<file path="src/rtl/muldiv_unit.sv">
// Iterative multiply/divide unit owning the HI/LO registers.
// MULT/MULTU use shift-add, DIV/DIVU use restoring division; one bit per cycle, then a sign-fix cycle.
module muldiv_unit #(
  parameter int unsigned WIDTH = 32
) (
  input  logic             clk,
  input  logic             rst_n,
  input  logic             start,
  input  logic [1:0]       op,
  input  logic [WIDTH-1:0] src_a,
  input  logic [WIDTH-1:0] src_b,
  input  logic             we_hi,
  input  logic             we_lo,
  input  logic [WIDTH-1:0] wd,
  input  logic             cancel,
  output logic [WIDTH-1:0] hi,
  output logic [WIDTH-1:0] lo,
  output logic             busy,
  output logic             done
);

  localparam int unsigned CntW = (WIDTH > 1) ? $clog2(WIDTH) : 1;

  typedef enum logic [1:0] {StIdle, StRun, StFix} state_e;

  state_e             state_q, state_d;
  logic [2*WIDTH-1:0] acc_q, acc_d;
  logic [WIDTH-1:0]   opnd_q, opnd_d;
  logic [CntW-1:0]    cnt_q, cnt_d;
  logic               is_div_q, is_div_d;
  logic               neg_q, neg_d;
  logic               rem_neg_q, rem_neg_d;
  logic               b_zero_q, b_zero_d;
  logic [WIDTH-1:0]   hi_q, hi_d;
  logic [WIDTH-1:0]   lo_q, lo_d;
  logic               done_q, done_d;

  // Operand magnitudes and signs at issue
  logic             a_neg, b_neg, b_zero;
  logic [WIDTH-1:0] a_mag, b_mag;

  always_comb begin
    a_neg  = op[0] & src_a[WIDTH-1];
    b_neg  = op[0] & src_b[WIDTH-1];
    b_zero = (src_b == '0);
    a_mag  = a_neg ? -src_a : src_a;
    b_mag  = b_neg ? -src_b : src_b;
  end

  // One shift-add multiply step: accumulator holds {partial product, remaining multiplier}
  logic [WIDTH:0]       mul_sum;
  logic [2*WIDTH-1:0]   mul_next;

  always_comb begin
    mul_sum  = acc_q[0] ? ({1'b0, acc_q[2*WIDTH-1:WIDTH]} + {1'b0, opnd_q})
                        : {1'b0, acc_q[2*WIDTH-1:WIDTH]};
    mul_next = {mul_sum, acc_q[WIDTH-1:1]};
  end

  // One restoring divide step on {remainder, quotient}; extra top bit catches the borrow
  logic [WIDTH+1:0]     div_trial;
  logic [2*WIDTH-1:0]   div_next;

  always_comb begin
    div_trial = {1'b0, acc_q[2*WIDTH-1:WIDTH-1]} - {2'b00, opnd_q};
    if (div_trial[WIDTH+1]) begin
      div_next = {acc_q[2*WIDTH-2:0], 1'b0};
    end else begin
      div_next = {div_trial[WIDTH-1:0], acc_q[WIDTH-2:0], 1'b1};
    end
  end

  // Sign correction applied in the fix cycle
  logic [2*WIDTH-1:0] prod_fix;
  logic [WIDTH-1:0]   quot, rem, quot_fix, rem_fix;
  logic [WIDTH-1:0]   fix_hi, fix_lo;

  always_comb begin
    prod_fix = neg_q ? -acc_q : acc_q;
    quot     = acc_q[WIDTH-1:0];
    rem      = acc_q[2*WIDTH-1:WIDTH];
    quot_fix = (neg_q && !b_zero_q) ? -quot : quot;
    rem_fix  = (rem_neg_q && !b_zero_q) ? -rem : rem;
    fix_hi   = is_div_q ? rem_fix  : prod_fix[2*WIDTH-1:WIDTH];
    fix_lo   = is_div_q ? quot_fix : prod_fix[WIDTH-1:0];
  end

  always_comb begin
    state_d   = state_q;
    acc_d     = acc_q;
    opnd_d    = opnd_q;
    cnt_d     = cnt_q;
    is_div_d  = is_div_q;
    neg_d     = neg_q;
    rem_neg_d = rem_neg_q;
    b_zero_d  = b_zero_q;
    hi_d      = hi_q;
    lo_d      = lo_q;
    done_d    = 1'b0;

    unique case (state_q)
      StIdle: begin
        if (start) begin
          is_div_d  = op[1];
          neg_d     = a_neg ^ b_neg;
          rem_neg_d = a_neg;
          b_zero_d  = b_zero;
          cnt_d     = '0;
          state_d   = StRun;
          if (op[1]) begin
            // Divide by zero keeps the raw dividend so the remainder comes out as src_a
            acc_d  = {{WIDTH{1'b0}}, (b_zero ? src_a : a_mag)};
            opnd_d = b_mag;
          end else begin
            acc_d  = {{WIDTH{1'b0}}, b_mag};
            opnd_d = a_mag;
          end
        end else begin
          if (we_hi) hi_d = wd;
          if (we_lo) lo_d = wd;
        end
      end
      StRun: begin
        if (cancel) begin
          state_d = StIdle;
        end else begin
          acc_d = is_div_q ? div_next : mul_next;
          cnt_d = cnt_q + CntW'(1);
          if (cnt_q == CntW'(WIDTH - 1)) state_d = StFix;
        end
      end
      StFix: begin
        state_d = StIdle;
        if (!cancel) begin
          hi_d   = fix_hi;
          lo_d   = fix_lo;
          done_d = 1'b1;
        end
      end
      default: state_d = StIdle;
    endcase
  end

  always_ff @(posedge clk or negedge rst_n) begin
    if (!rst_n) begin
      state_q   <= StIdle;
      acc_q     <= '0;
      opnd_q    <= '0;
      cnt_q     <= '0;
      is_div_q  <= 1'b0;
      neg_q     <= 1'b0;
      rem_neg_q <= 1'b0;
      b_zero_q  <= 1'b0;
      hi_q      <= '0;
      lo_q      <= '0;
      done_q    <= 1'b0;
    end else begin
      state_q   <= state_d;
      acc_q     <= acc_d;
      opnd_q    <= opnd_d;
      cnt_q     <= cnt_d;
      is_div_q  <= is_div_d;
      neg_q     <= neg_d;
      rem_neg_q <= rem_neg_d;
      b_zero_q  <= b_zero_d;
      hi_q      <= hi_d;
      lo_q      <= lo_d;
      done_q    <= done_d;
    end
  end

  assign busy = (state_q == StRun) || (state_q == StFix);
  assign hi   = hi_q;
  assign lo   = lo_q;
  assign done = done_q;

endmodule

</file>
<file path="config.mk">
export PLATFORM = ihp-sg13g2
export DESIGN_NAME = muldiv_unit
export DESIGN_NICKNAME = d
export VERILOG_FILES = /design/src/rtl/muldiv_unit.sv
export SDC_FILE = /design/constraint.sdc
export NUM_CORES = 1
export LEC_CHECK = 0
export BUFFER_PORTS_ARGS = -buffer_cell sg13g2_buf_1
export CAP_MARGIN = 20
export CORE_MARGIN = 20
export CORE_UTILIZATION = 45
export CTS_BUF_LIST = sg13g2_buf_4 sg13g2_buf_8 sg13g2_buf_16
export CTS_CLUSTER_SIZE = 6
export DETAILED_ROUTE_END_ITERATION = 12
export PLACE_DENSITY = 0.68
export SLEW_MARGIN = 20
export SYNTH_ARGS = -nofsm -noshare
export SYNTH_HDL_FRONTEND = slang
export SYNTH_SLANG_ARGS = --single-unit
</file>
<file path="constraint.sdc">
create_clock -name clk -period 7.7 [get_ports clk]
set_clock_uncertainty 0.2 [all_clocks]
set_input_delay 1.155 -clock clk [delete_from_list [all_inputs] [get_ports clk]]
set_output_delay 1.155 -clock clk [all_outputs]
set_load 0.05 [all_outputs]
</file>
# --- After elaboration in Yosys (flattened, before gate mapping) ---
# Index checks and enable logic that the tools add are counted.
# W data, S select, Z words.
totals:
  regBits: 172
  latch_bits: 0
  mem_bits_rw: 0
  mem_bits_ro: 0
  output_inout_bits: 66
  word_cells: 78
  memories: 0
classes:
  n_addsub: 8
  n_mul: 0
  div_mod_pow: 0
  magnitude_cmp: 0
  n_eq_ne: 10
  shift: 0
  n_mux: 33
  n_bitwise: 3
  reduce_logical: 13
op_table:
  columns: ["op", "n"]
  rows:
  - ["$mux W32", 15]
  - ["$mux W64", 5]
  - ["$neg A32 Y32", 4]
  - ["$pmux W32 S2", 2]
  - ["$pmux W64 S2", 1]
  - ["$neg A64 Y64", 1]
  - ["$sub A33 B32 Y34", 1]
  - ["$add A32 B32 Y33", 1]
  - ["$mux W33", 1]
  - ["$logic_not A32 Y1", 1]
  - ["$ne A2 B2 Y1 const B", 6]
  - ["$mux W5", 2]
  - ["$pmux W5 S2", 1]
  - ["$reduce_and A4 Y1", 2]
  - ["$mux W2", 3]
  - ["$add A5 B1 Y5 const B", 1]
  - ["$eq A5 B5 Y1 const B", 1]
  - ["$pmux W2 S2", 1]
  - ["$reduce_and A2 Y1", 2]
  - ["$reduce_bool A2 Y1", 2]
  - ["$ne A3 B3 Y1 const B", 1]
  - ["$reduce_and A3 Y1", 1]
  - ["$and A1 B1 Y1", 2]
  - ["$eq A2 B1 Y1 const B", 1]
  - ["other kinds (7)", 9]

# --- Depth between registers and ports, before layout ---
# Gate-level depths: netlist (run 1).
logic_depth:
  word_depth: 6
  ltp_mapped: 21

# --- Worst setup path after synthesis (run 1) ---
# No wires, ideal clock.
synth_timing:
  kind: "in2reg"
  startpoint: "in src_b[0]"
  endpoint: "reg acc_q[18]"
  arrival_ns: 3.380
  required_time_ns: 7.381
  slack_ns: 4.001
  stages: 19
  n_path_buf: 5
  path_cell_list: "buf_4 or4_1 buf_1 nor4_1 nand4_1 or4_1 buf_1 or4_1 nor2_1 and3_1 buf_4 nand2b_1 buf_2 nor2_1 xnor2_1 nand2_1 o21ai_1 a21oi_1 a21o_1"
synth_between:
  elab_chain_cells: 5
synth_lines:
  columns: ["item", "line_no", "text"]
  rows:
  - ["start: declaration", "11", "input logic [WIDTH-1:0] src_b,"]
  - ["$neg A32 Y32 or $logic_not A32 Y1 (tied branches)", "47, 45", null]
  - ["$mux W32, on equally long branches", "47, 112", null]
  - ["$mux W32 (*)", "110", "if (op[1]) begin"]
  - ["$mux W64 (*)", "103", "if (start) begin"]
  - ["$pmux W64 S2 (*)", "101", "unique case (state_q)"]
  - ["end signal: assignment", "147", "acc_q <= '0;"]
  - ["end signal: assignment", "159", "acc_q <= acc_d;"]
  - ["end: declaration", "27", "logic [2*WIDTH-1:0] acc_q, acc_d;"]
# Every way passes the cells marked *; elsewhere a longest branch is shown, timed or not. The select of a mux whose other input is x is not followed.
# A chain may end at the register's enable or synchronous reset.

# --- Worst setup path after layout (run 1) ---
layout_timing:
  startpoint: "reg acc_q[32]"
  endpoint: "reg acc_q[42]"
layout_between:
  elab_chain_cells: 5
layout_lines:
  columns: ["item", "line_no", "text"]
  rows:
  - ["$sub A33 B32 Y34 or $add A32 B32 Y33 (tied branches)", "65, 55", null]
  - ["$mux W64 or $mux W33 (tied branches)", "66, 55", null]
  - ["$mux W64 (*)", "127", "acc_d = is_div_q ? div_next : mul_next;"]
  - ["$mux W64 (*)", "124", "if (cancel) begin"]
  - ["$pmux W64 S2 (*)", "101", null]
# Marks and branches as above.

==> results of run 1 <==
-- placed cells by master, fill, tap and decap left out, types with 43 or more instances in the layout --
cell type,count
o21ai_1,265
buf_1,368
xor2_1,74
xnor2_1,173
a21o_1,55
and2_1,43
inv_1,85
a21oi_1,207
nand3_1,55
nor3_1,63
nand2_1,240
dfrbpq_1,172
nor2_1,264
mux2_1,50
-- metal layers --
metal | track usage [%] | vias to the layer above | wire, µm
Metal4 | 0.887 | 15 | 6510
Metal1 | - | 7921 | -
Metal5 | 0 | - | 128
Metal2 | 30.4 | 7800 | 38500
Metal3 | 17.9 | 838 | 33000
-- stage by stage --
step	setup slack [ns]	power, mW
floorplan	4.00	3.13
detailed placement	3.30	3.61
CTS	3.37	4.55
global placement	3.38	3.58
finish	3.24	4.59
global route	2.96	4.81
-- final timing paths --
| path | end | depth (start not counted) |
|---|---|---|
| hold / removal | hi[29] | 2 |
| setup / recovery | acc_q[42] | 19 |
| max in group asynchronous | lo[31] | 6 |
| min in group asynchronous | acc_q[1] | 1 |
| hold reg to reg | hi[29] | 2 |
| setup reg to reg | acc_q[42] | 19 |
-- layout make-up --
type	instances	share of cell area [%]
clock inverter	12	0.215
timing repair buffer	368	8.78
multi-input combinational	1730	57.0
clock buffer	49	4.95
inverter	73	1.31
sequential	172	27.7
-- worst reg2reg max path, stage by stage, from the launching register on --
cell	delay, ns
dfrbpq_1	0.24
buf_1	0.20
nand2b_1	0.11
a221oi_1	0.24
o21ai_1	0.21
and4_1	0.14
nor4_1	0.30
a221oi_1	0.31
o21ai_1	0.38
a22oi_1	0.36
o21ai_1	0.16
nand3_1	0.29
buf_1	0.19
buf_1	0.15
buf_1	0.19
buf_1	0.21
nor3_1	0.15
xnor2_1	0.12
a21oi_1	0.08
a21o_1	0.12
-- registers in the layout (all words and copies together) (netlist names) --
register / flops
b_zero_q: 1
acc_q: 64
is_div_q: 1
state_q: 2
cnt_q: 5
done: 1
neg_q: 1
opnd_q: 32
rem_neg_q: 1
hi: 32
lo: 32
-- power by group through the flow --
stage	logic [mW]	registers, mW	clock network [mW]
after global routing	2.05	1.78	0.977
after global placement	1.82	1.76	0
after floorplan	1.41	1.72	0
after CTS	1.85	1.75	0.939
final	1.89	1.76	0.942
after detailed placement	1.84	1.76	0
-- cell families (layout without fill, tap and decap cells) --
logic type / Yosys count / count (layout) / share of synthesized area (%)
multiplexers: 50 / 50 / 3.20
AND/OR/NAND/NOR: 840 / 840 / 24.7
AO/OA/AOI/OAI: 593 / 593 / 20.6
buffers and inverters: 350 / 502 / 9.02
flip-flops: 172 / 172 / 29.7
XOR/XNOR: 247 / 247 / 12.7
==> impl_metrics.yaml, run 1 <==
run_status:
  status: "complete, but fails checks"
  violations: "max-fanout violations"
global_routing:
  grt_antenna_before_repair: 0
  grt_pass1_vias: 15700
  overflow: 0
  grt_pass1_wl_mm: 116
  grt_max_degree: 17
  grt_usage_pct: 11.9
finish:
  final_nets: 2498
  syn2layout_area_growth_pct: 7.35
  multi_input_area_mm2: 0.0173
  diodes: 0
  final_util_pct: 49.4
  final_cell_area_mm2: 0.0304
  drive_above_1_share_pct: 2.58
  final_cells: 2404
  nFillCells: 3787
  seqCellArea_mm2: 0.00843
floorplan:
  die_x_um: 291
  taps: 0
  coreArea_mm2: 0.0616
  start_util_pct: 46.0
  die-area_mm2: 0.0846
  row_count: 65
  fp.dieH_um: 291
  io-pin-count: 170
sta:
  slew_violations: 0
  hold_slack_ns: 0.0845
  fin_crit_sh_pct: 57.9
  drv_fanout: 1
  setup_viol: 0
  grt_setup_unrepaired: "false"
  fin_setup_tns_ns: 0
  hold_viol: 0
  worstMarginPinSlew_ns: 0.662
  min_period_ns: 4.46
  relSlewSlack_pct: 73.6
  fmax_mhz: 224
routing:
  drt_pass1_iterations: 5
  drt_first_iter_violations: 1268
  post_drt_wl_per_cell_um: 32.5
  vias: 16600
  drc_errors: 0
  drt.antenna.violating_nets: 0
  vias_per_cell: 6.89
  wl_mm: 78.1
setup_path:
  crit_start: "acc_q[32]"
  r2r_slack_ns: 3.24
  cpPeakStageDelay_ns: 0.38
  crit_chain: "buf_1 -> nand2b_1 -> a221oi_1 -> o21ai_1 -> and4_1 -> nor4_1 -> a221oi_1 -> o21ai_1 -> a22oi_1 -> o21ai_1 -> nand3_1 -> buf_1 -> buf_1 -> buf_1 -> buf_1 -> nor3_1 -> xnor2_1 -> a21oi_1 -> a21o_1"
  r2r-start: "acc_q[32]"
  crit_fanout: 8
  cp-start-kind: "register"
  path_buf_inv: 5
  path_common_cell: "buf_1"
  worstPathRequired_ns: 7.77
  critPathKind: "register to register"
  cp.arrival_ns: 4.53
  path_delay_family: "compound AO/OA/AOI/OAI gates"
  slowest_stage: "o21ai_1"
  end_kind: "register"
pwr:
  power.density_mw_per_mm2: 151
  power.clock.fraction_pct: 20.5
  leakagePower_nw: 2070
  seqPwrFrac_pct: 38.4
  power.share.combinational_pct: 41.1
  swShare_pct: 38.4
  ir_drop_uv: 2010
  power_switching_mw: 1.76
  intPower_mw: 2.83
clocking:
  clock-sinks: 172
  numCtsBuffers: 49
  cts_resized: 0
  cts_setup_buffers: 0
  clk_latency_ns: 0.39
  cts_hold_buf: 0
  cts_tree: "done"
  clk_path_buf_depth: 3
  clockRootBuffer: "buf_8"
  clkTransAtPathRegs_ns: 0.03
  ctsHtreeMaxLevel: 5
synthesis:
  syn-mean-instance-area_um2: 12.6
  yosysMostFrequentCell: "o21ai_1"
  yosys.cell_types.count: 34
  yosysSeqAreaShare_pct: 29.7
  synth_seq_cells: 172
  synth_flop_cell: "dfrbpq_1"
  syn-instance-count: 2252
  synth_top_area_share_pct: 29.7
  synth_top_area_cell: "dfrbpq_1"
  yosys_warnings: 1
  syn_area_mm2: 0.0283
  yosys-top-cells-area: "dfrbpq_1 30%, xnor2_1 8.9%, o21ai_1 8.5%"
  synth_nets: 2356
  synth_common_cells: "265 x o21ai_1, 264 x nor2_1, 244 x buf_1"
run:
  maxCapViolCount: 0
placement:
  place_hpwl_mm: 64.6
  io_buffers: 169
  dp.cells: 2343
  place_area_mm2: 0.0288
  place.gp.congestion: 0.589
min_path:
  holdCritPathClass: "register to register"
  worstHoldStart: "hi[29]"
(Power assumes the default switching activity.)
==> run 2: changes to the inputs <==
Settings changed: ABC_AREA from default to 1, PLACE_DENSITY 0.68 to 0.71.
Clock period 7.7 ns to 4.05 ns, I/O delays scaled along.
==> impl_metrics.yaml, run 2 <==
finish:
  syn2layout_area_growth_pct: 16.2
  final_cell_area_mm2: 0.0311
  regMostFlops: "acc_q"
  final_nets: 2822
  diodes: 0
  final_util_pct: 53.7
  final_cells: 2728
  largest_reg_flops: 64
  final_cell_mix: "504 x buf_1, 413 x nand2_1, 299 x inv_1, 246 x a21oi_1, 241 x o21ai_1"
  final_common_cell: "buf_1"
  drive_above_1_share_pct: 6.34
placement:
  place.gp.congestion: 0.559
  place_area_mm2: 0.0286
  io_buffers: 169
  place_hpwl_mm: 63.7
  dp_slack_ns: -0.332
  dp.cells: 2588
synthesis:
  yosys.cell_types.count: 35
  syn_area_mm2: 0.0268
  syn-mean-instance-area_um2: 11.5
  synthSimpleGateAreaFrac_pct: 28.1
  syn-instance-count: 2328
  synth_top_area_cell: "dfrbpq_1"
  yosysMostFrequentCell: "nand2_1"
  synth-compound-area-share_pct: 23.1
  synth_common_cells: "418 x nand2_1, 289 x inv_1, 262 x a21oi_1"
  yosys-top-cells-area: "dfrbpq_1 31%, nand2_1 11%, a21oi_1 8.9%"
  synthXorXnorAreaFrac_pct: 5.53
  yosys_warnings: 1
  synth_seq_cells: 172
  synth_top_area_share_pct: 31.5
  synth_nets: 2432
  yosysSeqAreaShare_pct: 31.5
  synth_comb_area_leader: "simple AND/OR/NAND/NOR gates"
  synth_flop_cell: "dfrbpq_1"
  synth_mux_area_share_pct: 0.0678
global_routing:
  grt_antenna_before_repair: 0
  grt_pass1_wl_mm: 113
  grt_usage_pct: 12.0
  grt_max_degree: 17
  grt_pass1_vias: 15900
  overflow: 0
pwr:
  power.share.combinational_pct: 46.2
  power.clock.fraction_pct: 17.1
  swShare_pct: 42.2
  power_switching_mw: 4.43
  p_total_mw: 10.5
  ir_drop_uv: 12100
  power.density_mw_per_mm2: 337
  leakagePower_nw: 1820
  seqPwrFrac_pct: 36.7
  intPower_mw: 6.07
setup_path:
  crit_fanout: 3
  cp-start-kind: "register"
  cp.arrival_ns: 4.38
  critPathKind: "register to register"
  end_kind: "register"
  slowest_stage: "dfrbpq_2"
  path_common_cell: "buf_1"
  cpPeakStageDelay_ns: 0.19
  worstPathRequired_ns: 4.10
floorplan:
  die-area_mm2: 0.0806
  taps: 0
  fp.dieH_um: 284
  die_x_um: 284
  coreArea_mm2: 0.0580
  io-pin-count: 170
  start_util_pct: 46.2
  row_count: 63
run_status:
  violations: "max-fanout violations, negative setup slack"
  status: "complete, but fails checks"
routing:
  vias: 17600
  drc_errors: 0
  drt_pass1_iterations: 5
  wl_mm: 78.1
  post_drt_wl_per_cell_um: 28.6
  drt.antenna.violating_nets: 0
  drt_first_iter_violations: 1424
  vias_per_cell: 6.46
sta:
  hold_slack_ns: 0.0972
  relSlewSlack_pct: 85.2
  fin_ws_ns: -0.284
  worstMarginPinSlew_ns: 0.372
  setup_viol: 16
  fin_setup_tns_ns: -1.95
  grt_setup_unrepaired: "true"
  fmax_mhz: 231
  hold_viol: 0
  drv_fanout: 1
  slew_violations: 0
  fin_crit_sh_pct: 107
  min_period_ns: 4.33
min_path:
  holdCritPathClass: "register to register"
clocking:
  clk_path_buf_depth: 3
  ctsHtreeMaxLevel: 5
  clockRootBuffer: "buf_8"
  cts_tree: "done"
  clkTransAtPathRegs_ns: 0.03
  clk_latency_ns: 0.38
  clock-sinks: 172
  numCtsBuffers: 49
run:
  maxCapViolCount: 0
==> run 2: cell count changes after synthesis, moves of 33 or more <==
cell | before | now
inv_1 | 73 | 289
a21o_1 | 55 | 18
nand3_1 | 55 | 169
nand2_1 | 240 | 418
xnor2_1 | 173 | 61
a22oi_1 | 26 | 115
and2_1 | 43 | 0
xor2_1 | 74 | 41
a21oi_1 | 207 | 262
nor3_1 | 63 | 10
a221oi_1 | 34 | 1
buf_1 | 244 | 179
nor2_1 | 264 | 155
mux2_1 | 50 | 1
==> run 2: cell type report <==
| cell class | count | area, µm² |
|---|---|---|
| multi-input combinational | 1667 | 15400 |
| fill | 3481 | 26800 |
| clock buffer | 49 | 1500 |
| clock inverter | 12 | 65.3 |
| inverter | 295 | 1630 |
| timing repair buffer | 533 | 4080 |
| sequential | 172 | 8430 |
==> run 2: worst paths after layout <==
kind / start / end / slack, ns / cells after the start
min reg2reg: lo[27] / lo[27] / 0.1 / 2
min: lo[27] / lo[27] / 0.1 / 2
min in group asynchronous: rst_n / lo[23] / 0.46 / 2
max: acc_q[2] / lo[14] / -0.28 / 48
max reg2reg: acc_q[2] / lo[14] / -0.28 / 48
max in group asynchronous: rst_n / hi[16] / 2.24 / 5
==> run 2: logic make-up (layout without fill, tap and decap cells) <==
group	Yosys count	count (layout)
flip-flops	172	172
buffers and inverters	489	889
multiplexers	1	1
XOR/XNOR	102	102
AND/OR/NAND/NOR	919	919
AO/OA/AOI/OAI	645	645
==> run 2: timing repair <==
| item | in CTS | in global routing |
|---|---|---|
| resized for setup | 0 | 75 |
| hold buffers | 0 | 0 |
| endpoints found under the setup margin | 1 | 93 |
| pin swaps | 1 | 43 |
| setup buffers | 2 | 80 |
==> run 2: layer usage <==
metal   GRT usage [%]  up-vias  part of all wire, %  wire [µm]
Metal3           18.6      919                   42      33100
Metal5              0        -                0.081         63
Metal4          0.464       14                  8.2       6420
Metal2           30.3     8141                   49      38500
Metal1              -     8546                    -          -
==> run 2: worst max-delay path, delay by kind of cell, from the launching register on <==
family	cells	cell delay [ns]
buffers and inverters	34	2.49
AND/OR/NAND/NOR	12	1.19
flip-flops	1	0.19
AO/OA/AOI/OAI	2	0.12
==> run 2: power groups by stage <==
stage               combinational [mW]  sequential (mW)  clock (mW)
CTS                               4.62             3.84        1.79
detailed placement                4.59             3.85           0
global route                      5.32             3.92        1.86
floorplan                         3.18             3.94           0
finish                            4.85             3.85        1.79
global placement                  4.50             3.84           0
==> run 3: changes to the inputs <==
Settings changed: PLACE_DENSITY 0.71 to 0.69, SLEW_MARGIN 20 to default.
Clock period 4.05 ns to 4.7 ns, I/O delays scaled along.
==> impl_metrics.yaml, run 3 (synthesized netlist as in run 2, its figures left out) <==
routing:
  drt_first_iter_violations: 1382
  drc_errors: 0
  drt_pass1_iterations: 5
  vias_per_cell: 6.60
  post_drt_wl_per_cell_um: 29.4
  vias: 17100
  wl_mm: 76.1
  drt.antenna.violating_nets: 0
sta:
  fin_crit_sh_pct: 94.9
  min_period_ns: 4.46
  relSlewSlack_pct: 81.8
  slew_violations: 0
  worstMarginPinSlew_ns: 0.456
  setup_viol: 0
  hold_slack_ns: 0.102
  hold_viol: 0
  drv_fanout: 1
  fmax_mhz: 224
floorplan:
  die-area_mm2: 0.0806
  coreArea_mm2: 0.0580
  die_x_um: 284
  taps: 0
  io-pin-count: 170
  fp.dieH_um: 284
  row_count: 63
  start_util_pct: 46.2
clocking:
  clockRootBuffer: "buf_8"
  cts_tree: "done"
  numCtsBuffers: 49
  ctsHtreeMaxLevel: 5
  clk_latency_ns: 0.38
  clkTransAtPathRegs_ns: 0.03
  clk_path_buf_depth: 3
  clock-sinks: 172
pwr:
  leakagePower_nw: 1890
  ir_drop_uv: 7560
  power.density_mw_per_mm2: 300
setup_path:
  cpPeakStageDelay_ns: 0.20
  path_common_cell: "nor2_2"
  critPathKind: "register to register"
  r2r_end: "hi[9]"
  cp-start-kind: "register"
  cp.arrival_ns: 4.50
  path_delay_family: "simple AND/OR/NAND/NOR gates"
  r2r_slack_ns: 0.24
  end_kind: "register"
  path_buf_inv: 13
  crit_fanout: 4
  slowest_stage: "dfrbpq_2"
  r2r-start: "acc_q[1]"
  rr_worst_depth: 47
  crit_start: "acc_q[1]"
  worstPathRequired_ns: 4.75
global_routing:
  grt_usage_pct: 12.0
  overflow: 0
  grt_max_degree: 17
  grt_pass1_vias: 15800
  grt_pass1_wl_mm: 113
  grt_antenna_before_repair: 0
finish:
  final_cells: 2587
  drive_above_1_share_pct: 4.14
  syn2layout_area_growth_pct: 11.1
  diodes: 0
  regMostFlops: "acc_q"
  nFillCells: 3545
  final_nets: 2681
  final_cell_mix: "418 x nand2_1, 386 x buf_1, 301 x inv_1, 262 x a21oi_1, 241 x o21ai_1"
  final_common_cell: "nand2_1"
  largest_reg_flops: 64
run_status:
  status: "complete, but fails checks"
  violations: "max-fanout violations"
placement:
  place.gp.congestion: 0.541
  dp.cells: 2501
  io_buffers: 169
  place_hpwl_mm: 63.4
min_path:
  hold_depth: 2
  worstHoldStart: "hi[26]"
  holdCritPathClass: "register to register"
  min_to: "hi[26]"
run:
  maxCapViolCount: 0
-- run 3: cell count changes in the layout (fill, tap and decap cells not counted), sizes merged --
cell,before,now
buf,582,441
-- run 3: layer usage --
metal | vias to the layer above | wire, µm | part of all wire [%] | global-route usage (%)
Metal5 | - | 69 | 0.091 | 0
Metal4 | 10 | 5970 | 7.9 | 0.342
Metal3 | 849 | 32900 | 43 | 18.8
Metal2 | 7955 | 37100 | 49 | 30.2
Metal1 | 8272 | - | - | -
-- run 3: worst max-delay path by stage --
stage	to	cells past startpoint	slack, ns
floorplan	acc_q[9]	43	0.58
global placement	acc_q[25]	43	0.05
detailed placement	acc_q[14]	43	-0.08
CTS	acc_q[30]	43	0.28
global route	hi[9]	47	-0.11
finish	hi[9]	47	0.24
-- run 3: worst register-to-register path, delay by kind of cell, from the launching register on --
family,cells,stage delay (ns)
compound gates,5,0.47
simple gates,29,2.61
flops,1,0.20
buf+inv,13,0.85
-- run 3: metrics by stage --
step / setup TNS [ns] / power [mW] / worst slack, ns / cell area, µm² / utilization [%]
final: 0 / 8.91 / 0.242 / 29700 / 51.3
after CTS: 0 / 8.79 / 0.276 / 29500 / 50.9
after floorplan: 0 / 6.13 / 0.576 / 26800 / -
after global placement: 0 / 7.16 / 0.0452 / 27900 / 48.2
after detailed placement: -0.786 / 7.24 / -0.0803 / 27900 / 48.2
after global routing: -0.121 / 9.42 / -0.110 / 29700 / 51.3
-- run 3: power breakdown --
part	internal (mW)	switching, mW	total [mW]
Sequential	2.83	0.480	3.31
Combinational	1.30	2.75	4.05
Clock	1.02	0.529	1.55
Total	5.15	3.76	8.91
-- run 3: what timing repair did --
action / in CTS / in global routing
hold buffers: 0 / 0
setup buffers: 0 / 25
gates resized for setup: 0 / 7
setup endpoints to repair: 0 / 34
-- run 3: area by class of cell --
class / instances / area [µm²] / share of cell area [%]
Inverter: 295 / 1620 / 5.46
Clock buffer: 49 / 1500 / 5.06
Multi-Input combinational cell: 1667 / 15200 / 51.2
Clock inverter: 12 / 65.3 / 0.220
Timing Repair Buffer: 392 / 2890 / 9.72
Sequential cell: 172 / 8430 / 28.4
